--- config.mk ---
export PLATFORM = ihp-sg13g2
export DESIGN_NAME = pmod_da4_sample_feeder
export DESIGN_NICKNAME = d
export VERILOG_FILES = /design/src/rtl/pmod_da4_sample_feeder.sv
export SDC_FILE = /design/constraint.sdc
export NUM_CORES = 1
export LEC_CHECK = 0
export BUFFER_PORTS_ARGS = -buffer_cell sg13g2_buf_2
export CAP_MARGIN = 10
export CORE_MARGIN = 35
export CORE_UTILIZATION = 40
export DETAILED_ROUTE_END_ITERATION = 6
export SKIP_CTS_REPAIR_TIMING = 1
export SYNTH_ARGS = -nofsm -noshare
export SYNTH_HDL_FRONTEND = slang
export SYNTH_SLANG_ARGS = --single-unit
--- constraint.sdc ---
create_clock -name clk100mhz -period 1.3 [get_ports clk100mhz]
set_input_delay 0.065 -clock clk100mhz [delete_from_list [all_inputs] [get_ports clk100mhz]]
set_output_delay 0.065 -clock clk100mhz [all_outputs]
set_load 0.01 [all_outputs]
--- src/rtl/pmod_da4_sample_feeder.sv ---
// Sample feeder for the PMOD DA4 SPI master: FIFO-buffers samples and issues one st_wrt per rate tick.
// Optional PMOD_DA4_HOLD_LAST_EN: an underrun tick re-sends the last dac_data (midscale after reset).
module pmod_da4_sample_feeder #(
  parameter int DATA_W   = 12,
  parameter int DEPTH    = 8,
  parameter int RATE_DIV = 1000
) (
  input  logic                     clk100mhz,
  input  logic                     rst_n,
  input  logic                     enable,
  input  logic                     in_valid,
  output logic                     in_ready,
  input  logic [DATA_W-1:0]        in_data,
  output logic                     st_wrt,
  output logic [DATA_W-1:0]        dac_data,
  input  logic                     done,
  output logic [$clog2(DEPTH):0]   fifo_count,
  output logic                     underrun,
  output logic                     tick_missed,
  input  logic                     clear_flags
);

  localparam int AW    = $clog2(DEPTH);
  localparam int CNT_W = AW + 1;
  localparam int DIV_W = $clog2(RATE_DIV);
`ifdef PMOD_DA4_HOLD_LAST_EN
  localparam logic [DATA_W-1:0] DAC_RST = {1'b1, {(DATA_W-1){1'b0}}};
`else
  localparam logic [DATA_W-1:0] DAC_RST = '0;
`endif

  typedef enum logic [1:0] {IDLE, ISSUE, BUSY} state_t;

  state_t              state_q, state_d;
  logic [DIV_W-1:0]    div_q, div_d;
  logic [CNT_W-1:0]    count_q, count_d;
  logic [AW-1:0]       wr_ptr_q, rd_ptr_q;
  logic [DATA_W-1:0]   mem_q [DEPTH];
  logic [DATA_W-1:0]   dac_q;
  logic                in_ready_q, done_q, underrun_q, underrun_d, missed_q;
  logic                tick, done_rise, push, pop;

  assign tick      = enable && (div_q == DIV_W'(RATE_DIV - 1));
  assign done_rise = done && !done_q;
  assign push      = in_valid && in_ready_q;

  always_comb begin
    div_d = div_q;
    if (!enable)   div_d = '0;
    else if (tick) div_d = '0;
    else           div_d = div_q + DIV_W'(1);
  end

  // A pop only happens on an IDLE tick with data, so it never needs to see this cycle's push.
  always_comb begin
    count_d = count_q;
    if (push && !pop)      count_d = count_q + CNT_W'(1);
    else if (!push && pop) count_d = count_q - CNT_W'(1);
  end

  always_comb begin
    state_d    = state_q;
    pop        = 1'b0;
    underrun_d = 1'b0;
    st_wrt     = 1'b0;
    case (state_q)
      IDLE: begin
        if (tick) begin
          if (count_q != '0) begin
            pop     = 1'b1;
            state_d = ISSUE;
          end else begin
            underrun_d = 1'b1;
`ifdef PMOD_DA4_HOLD_LAST_EN
            state_d    = ISSUE;
`endif
          end
        end
      end
      ISSUE: begin
        st_wrt  = 1'b1;
        state_d = BUSY;
      end
      BUSY: begin
        if (done_rise) state_d = IDLE;
      end
      default: state_d = IDLE;
    endcase
  end

  always_ff @(posedge clk100mhz or negedge rst_n) begin
    if (!rst_n) begin
      state_q    <= IDLE;
      div_q      <= '0;
      count_q    <= '0;
      wr_ptr_q   <= '0;
      rd_ptr_q   <= '0;
      dac_q      <= DAC_RST;
      in_ready_q <= 1'b0;
      done_q     <= 1'b0;
      underrun_q <= 1'b0;
      missed_q   <= 1'b0;
    end else begin
      state_q    <= state_d;
      div_q      <= div_d;
      count_q    <= count_d;
      in_ready_q <= (count_d != CNT_W'(DEPTH));
      done_q     <= done;
      underrun_q <= underrun_d;
      if (push) wr_ptr_q <= wr_ptr_q + AW'(1);
      if (pop) begin
        rd_ptr_q <= rd_ptr_q + AW'(1);
        dac_q    <= mem_q[rd_ptr_q];
      end
      // Set has priority over clear.
      if (tick && state_q == BUSY) missed_q <= 1'b1;
      else if (clear_flags)        missed_q <= 1'b0;
    end
  end

  always_ff @(posedge clk100mhz) begin
    if (push) mem_q[wr_ptr_q] <= in_data;
  end

  assign in_ready    = in_ready_q;
  assign dac_data    = dac_q;
  assign fifo_count  = count_q;
  assign underrun    = underrun_q;
  assign tick_missed = missed_q;

endmodule

==> After elaboration in Yosys (flattened, before gate mapping) <==
Memories as Yosys holds them, arrays and structs flattened. A register that Yosys moved wholly into a read port is not among the register bits.
Index checks and enable logic that the tools add are counted.
{ "totals": {"wordCells": 55, "ff_bits": 26, "mem_bits_rw": 96, "inputBits": 18, "mem_count": 1} }
{ "classes": {"n_reduce_logical": 14, "n_addsub": 5, "n_eq_ne": 7, "n_mux": 19} }
{ "memory_table": {"columns": ["memory", "depth", "width", "rd", "rd_clocked_by_memory_dff", "wr", "line", "text"], "rows": [
  ["mem_q", 8, 12, 1, 1, 1, "38", "logic [DATA_W-1:0] mem_q [DEPTH];"]
]} }
{ "ops": {"columns": ["cell", "count"], "rows": [
  ["$mux W10", 2],
  ["$mux W1", 11],
  ["$add A10 B1 Y10 const B", 1],
  ["$eq A10 B10 Y1 const B", 1],
  ["$mux W4", 2],
  ["$add A3 B1 Y3 const B", 2],
  ["$logic_and A1 B1 Y1", 6],
  ["$mux W2", 3],
  ["$ne A2 B2 Y1 const B", 3],
  ["$pmux W2 S3", 1],
  ["$add A4 B1 Y4 const B", 1],
  ["$logic_not A1 Y1", 4],
  ["$ne A4 B4 Y1 const B", 1],
  ["$reduce_bool A4 Y1", 1],
  ["$sub A4 B1 Y4 const B", 1],
  ["$reduce_and A3 Y1", 1],
  ["$eq A2 B1 Y1 const B", 1],
  ["$eq A2 B2 Y1 const B", 1],
  ["$logic_not A2 Y1", 1],
  ["$reduce_bool A2 Y1", 1]
]} }

==> Logic depth before layout (Yosys ltp) <==
{ "depth": {"depth_word": 8, "mapped_depth": 8, "mapped_depth_nobuf": 5} }

==> Worst setup path after synthesis <==
OpenSTA, ideal clock, no wires.
{ "synth_path": {"path_type": "register to register", "start": "register div_q[0]", "end": "register count_q[2] (netlist: fifo_count[2])", "setup_ns": 0.123, "arrival_time_ns": 1.032, "slack_ns": 0.145, "stages_incl_launch_ff": 8, "n_path_buf": 2, "cell_sequence": "dfrbpq_1 nand3_1 or2_1 buf_4 nor4_2 buf_8 mux2_1 xor2_1"} }
{ "synth_between": {"elab_chain_len": 7} }
{ "synth_rtl": {"columns": ["item", "line", "text"], "rows": [
  ["from (decl)", "35", "logic [DIV_W-1:0] div_q, div_d;"],
  ["from (signal assigned)", "105", "div_q <= div_d;"],
  ["$eq A10 B10 Y1 *", "43", "assign tick = enable && (div_q == DIV_W'(RATE_DIV - 1));"],
  ["$logic_and A1 B1 Y1 *", "43", null],
  ["$mux W1 *", "68", "if (tick) begin"],
  ["$mux W1 *", "66", "case (state_q)"],
  ["$logic_and A1 B1 Y1 / $logic_not A1 Y1 (equally long branches)", "58, 57", null],
  ["$mux W4 / $logic_and A1 B1 Y1 (equally long branches)", "58, 57", null],
  ["$mux W4 *", "57", "if (push && !pop) count_d = count_q + CNT_W'(1);"],
  ["named net count_d[2]", "36", "logic [CNT_W-1:0] count_q, count_d;"],
  ["to (signal assigned)", "106", "count_q <= count_d;"],
  ["to (decl)", "36", null]
]} }
Mark *: on every way through the listed nets, which the timed path passes. The rest lies on a longest branch.
A chain may end at the register's enable or synchronous reset.

==> Final worst setup path <==
{ "layout_path": {"start": "register div_q[4]", "end": "register count_q[2] (netlist: fifo_count[2])"} }
The elaborated chain is that of the path after synthesis.

==> metrics.txt <==
# TYPE chip_impl_metric gauge
chip_impl_info{name="outcome",value="finished with violations"} 1
chip_impl_info{name="violated_checks",value="max-fanout violations"} 1
chip_impl_metric{name="post_drt_wl_per_cell",unit="um"} 28.9
chip_impl_info{name="min-delay-path-class",value="in2reg"} 1
chip_impl_metric{name="core_area",unit="sq um"} 27200
chip_impl_metric{name="drt_total_wl",unit="um"} 19000
chip_impl_metric{name="postSynthRegisterBits",unit=""} 134
chip_impl_metric{name="detailed_place_hpwl",unit="um"} 13600
chip_impl_info{name="cp_capture_type",value="register"} 1
chip_impl_metric{name="detailroute.via_count",unit=""} 3775
chip_impl_metric{name="initialDrtViolationCount",unit=""} 124
chip_impl_metric{name="maxSlewViolCount",unit=""} 0
chip_impl_metric{name="drv_fanout",unit=""} 1
chip_impl_info{name="startpoint_type",value="register"} 1
chip_impl_info{name="yosysTopAreaCell",value="dfrbpq_1"} 1
chip_impl_metric{name="clock_skew",unit="ns"} 0.0147
chip_impl_metric{name="num-nets-final",unit=""} 671
chip_impl_metric{name="synthCells",unit=""} 445
chip_impl_metric{name="setup-tns-final",unit="ns"} 0
chip_impl_info{name="post_synth_main_area_contributors",value="dfrbpq_1, mux2_1, mux4_1, a21oi_1, nor2_1"} 1
chip_impl_metric{name="max-cap-violations",unit=""} 0
chip_impl_metric{name="largest_vdd_supply_drop",unit="mV"} 14.9
chip_impl_metric{name="ioPinCount",unit=""} 38
chip_impl_metric{name="rows",unit=""} 43
chip_impl_info{name="synthMostInstantiatedCell",value="dfrbpq_1"} 1
chip_impl_metric{name="timing_worst_slew_pin_value",unit="ns"} 0.296
chip_impl_metric{name="groute.usage.overall",unit="%"} 4.45
chip_impl_metric{name="routed-wl-metal3",unit="um"} 8690
chip_impl_metric{name="antenna_found_initial",unit=""} 0
chip_impl_metric{name="clock_sink_count",unit=""} 134
chip_impl_metric{name="antenna_cells",unit=""} 0
chip_impl_metric{name="die_w",unit="um"} 238
chip_impl_metric{name="power_density",unit="nW/um^2"} 1130
chip_impl_metric{name="seq_area_frac_synth",unit="%"} 58.4
chip_impl_metric{name="clock_path_buffers",unit=""} 3
chip_impl_metric{name="ant_nets",unit=""} 0
chip_impl_metric{name="layout-area-overhead-vs-synth",unit="%"} 25.0
chip_impl_metric{name="post_route_cells_drive_above_1_share",unit="%"} 17.5
chip_impl_metric{name="routabilityCongestion",unit=""} 0.497
chip_impl_metric{name="cts-buffers-inserted",unit=""} 49
chip_impl_metric{name="grt_pass1_vias",unit=""} 4071
chip_impl_info{name="path_cells",value="nor2_1 > nand3_1 > nor4_2 > buf_4 > mux2_1 > xor2_1"} 1
chip_impl_metric{name="count_of_buffers_from_port_buffering",unit=""} 37
chip_impl_metric{name="fp.dieH",unit="um"} 238
chip_impl_info{name="netlist_top_cells_count",value="dfrbpq_1, mux2_1, a21oi_1, nor2_1, mux4_1"} 1
chip_impl_info{name="highest-signal-layer",value="Metal4"} 1
chip_impl_metric{name="crit_path_max_fanout",unit=""} 7
chip_impl_metric{name="drc",unit=""} 0
chip_impl_metric{name="post_syn_area",unit="sq um"} 11200
chip_impl_info{name="grt_setup_unrepaired",value="false"} 1
chip_impl_metric{name="cp.arrival",unit="ns"} 1.47
chip_impl_metric{name="worstPathBufferInverterCount",unit=""} 1
chip_impl_metric{name="leakage_dissipation",unit="nW"} 935
chip_impl_metric{name="grt_max_degree",unit=""} 17
chip_impl_metric{name="fin_util",unit="%"} 51.6
chip_impl_info{name="cts_tree",value="done"} 1
chip_impl_info{name="classification_of_the_worst_setup_path",value="reg2reg"} 1
chip_impl_info{name="cpMaxStageDelayCell",value="dfrbpq_1"} 1
chip_impl_metric{name="drtPass1Iterations",unit=""} 4
chip_impl_metric{name="final-setup-viol-count",unit=""} 0
chip_impl_metric{name="post-route-worst-setup-slack",unit="ns"} 0.0729
chip_impl_metric{name="viasPerCell",unit=""} 5.75
chip_impl_metric{name="drt-metal2-wl",unit="um"} 10000
chip_impl_metric{name="effective_utilization_at_floorplan",unit="%"} 41.3
chip_impl_metric{name="synth.top_cell.area_share",unit="%"} 58.4
chip_impl_metric{name="synth_cell_type_count",unit=""} 29
chip_impl_metric{name="grt_first_pass_wirelength",unit="um"} 29000
chip_impl_metric{name="critical_path.max_stage_delay",unit="ns"} 0.21
chip_impl_metric{name="finalHoldViolations",unit=""} 0
chip_impl_info{name="clk_root_buffer_cell",value="buf_8"} 1
chip_impl_metric{name="num_tap_cells",unit=""} 0
chip_impl_info{name="ys.flop_type",value="dfrbpq_1"} 1
chip_impl_metric{name="detailroute.wirelength.metal4",unit="um"} 298
chip_impl_metric{name="hold_ws",unit="ns"} 0.136
chip_impl_metric{name="die_area",unit="sq um"} 56500
chip_impl_metric{name="ys_warn_count",unit=""} 1
chip_impl_metric{name="filler_cell_count",unit=""} 1434
chip_impl_info{name="cell_family_contributing_the_most_delay_on_the_critical_path",value="simple AND/OR/NAND/NOR gates"} 1
chip_impl_metric{name="path_clk_slew",unit="ns"} 0.02
chip_impl_metric{name="worst_skew_pair.late_latency",unit="ns"} 0.37
chip_impl_metric{name="post_synth.cell_area_avg",unit="sq um"} 25.3
chip_impl_metric{name="post-place-ws",unit="ns"} 0.0502
chip_impl_metric{name="h_tree_levels",unit=""} 5
chip_impl_metric{name="fmax",unit="MHz"} 815
chip_impl_metric{name="slew-limit-headroom",unit="%"} 88.2
chip_impl_metric{name="period_minus_slack",unit="ns"} 1.23
chip_impl_metric{name="design_power_total",unit="mW"} 15.9
chip_impl_metric{name="timing.final.crit_share",unit="%"} 94.4
chip_impl_metric{name="worst_ep_required_time",unit="ns"} 1.54
chip_impl_metric{name="grt.overflow.total",unit=""} 0
-- layout make-up --
cell class / count / area [sq um] / area share (%)
flip-flops and latches: 134 / 6560 / 46.7
multi-input cells: 262 / 4130 / 29.4
clock buffers: 49 / 1500 / 10.7
repair buffers: 107 / 1100 / 7.84
tie cells: 96 / 697 / 4.96
clock inverters: 6 / 32.7 / 0.232
inverters: 3 / 16.3 / 0.116
-- placed cells by master (no fill, tap or decap), types with 2 or more instances in the layout --
cell           Yosys  layout
dfrbpq_1         134     134
mux2_1           100     100
tiehi              1      96
buf_2             13      51
buf_8              7      37
buf_1             16      33
a21oi_1           27      27
nor2_1            26      26
mux4_1            24      24
nor2b_1           16      16
buf_16             0      16
dlygate4sd3_1      0      16
xnor2_1           10      10
inv_1              3       9
xor2_1             8       8
and2_1             7       7
nand2_1            7       7
nand3_1            5       5
nor4_2             4       4
nor3_1             5       4
nand2b_1           4       4
nor4_1             3       3
nand4_1            3       3
o21ai_1            3       3
nor3_2             2       3
buf_4              9       3
and4_1             2       2
a21o_1             2       2
-- worst min-delay path, stage by stage --
cell and delay [ns]:
buf_2 0.06, nand2_1 0.11, buf_2 0.16, xnor2_1 0.07
-- layer usage --
| metal | up-vias | GRT usage, % |
|---|---|---|
| Metal2 | 1702 | 10.3 |
| Metal1 | 2036 | - |
| Metal4 | 0 | 0.127 |
| Metal3 | 37 | 7.62 |
| Metal5 | - | 0 |
-- flip-flops by register name, indices dropped and copies added, names as in the netlist --
signal and cells:
wr_ptr_q 3, underrun 1, fifo_count 4, state_q 2, in_ready 1, tick_missed 1, mem_q 96, rd_ptr_q 3
div_q 10, done_q 1, dac_data 12
-- power breakdown --
group	internal [mW]	total [mW]	switching, mW
Sequential	7.78	8.36	0.582
Combinational	1.56	2.41	0.845
Clock	3.65	5.14	1.48
Total	13.0	15.9	2.91
-- stage by stage --
step / area, sq um / cells
CTS: 13800 / 639
global route: 14000 / 657
floorplan: 11900 / 540
global placement: 12200 / 584
detailed placement: 12200 / 584
finish: 14000 / 657
-- final timing paths --
path,startpoint,end,slack [ns],cells past startpoint
worst max-delay path,div_q[4],fifo_count[2],0.07,6
worst min-delay path,in_valid,wr_ptr_q[0],0.14,4
worst max register to register,div_q[4],fifo_count[2],0.07,6
worst min register to register,dac_data[9],dac_data[9],0.31,2
max in group asynchronous,rst_n,dac_data[9],0.56,4
min in group asynchronous,rst_n,div_q[3],0.30,2
-- cell families after synthesis --
kind of cell / after synthesis / synth area share, %
AND/OR/NAND/NOR: 87 / 7.30
XOR/XNOR: 18 / 2.32
flip-flops: 134 / 58.4
AO/OA/AOI/OAI: 33 / 2.78
buffers and inverters: 48 / 4.86
other: 1 / 0.0646
multiplexers: 124 / 24.3
Power figures use the tool's default switching activity.
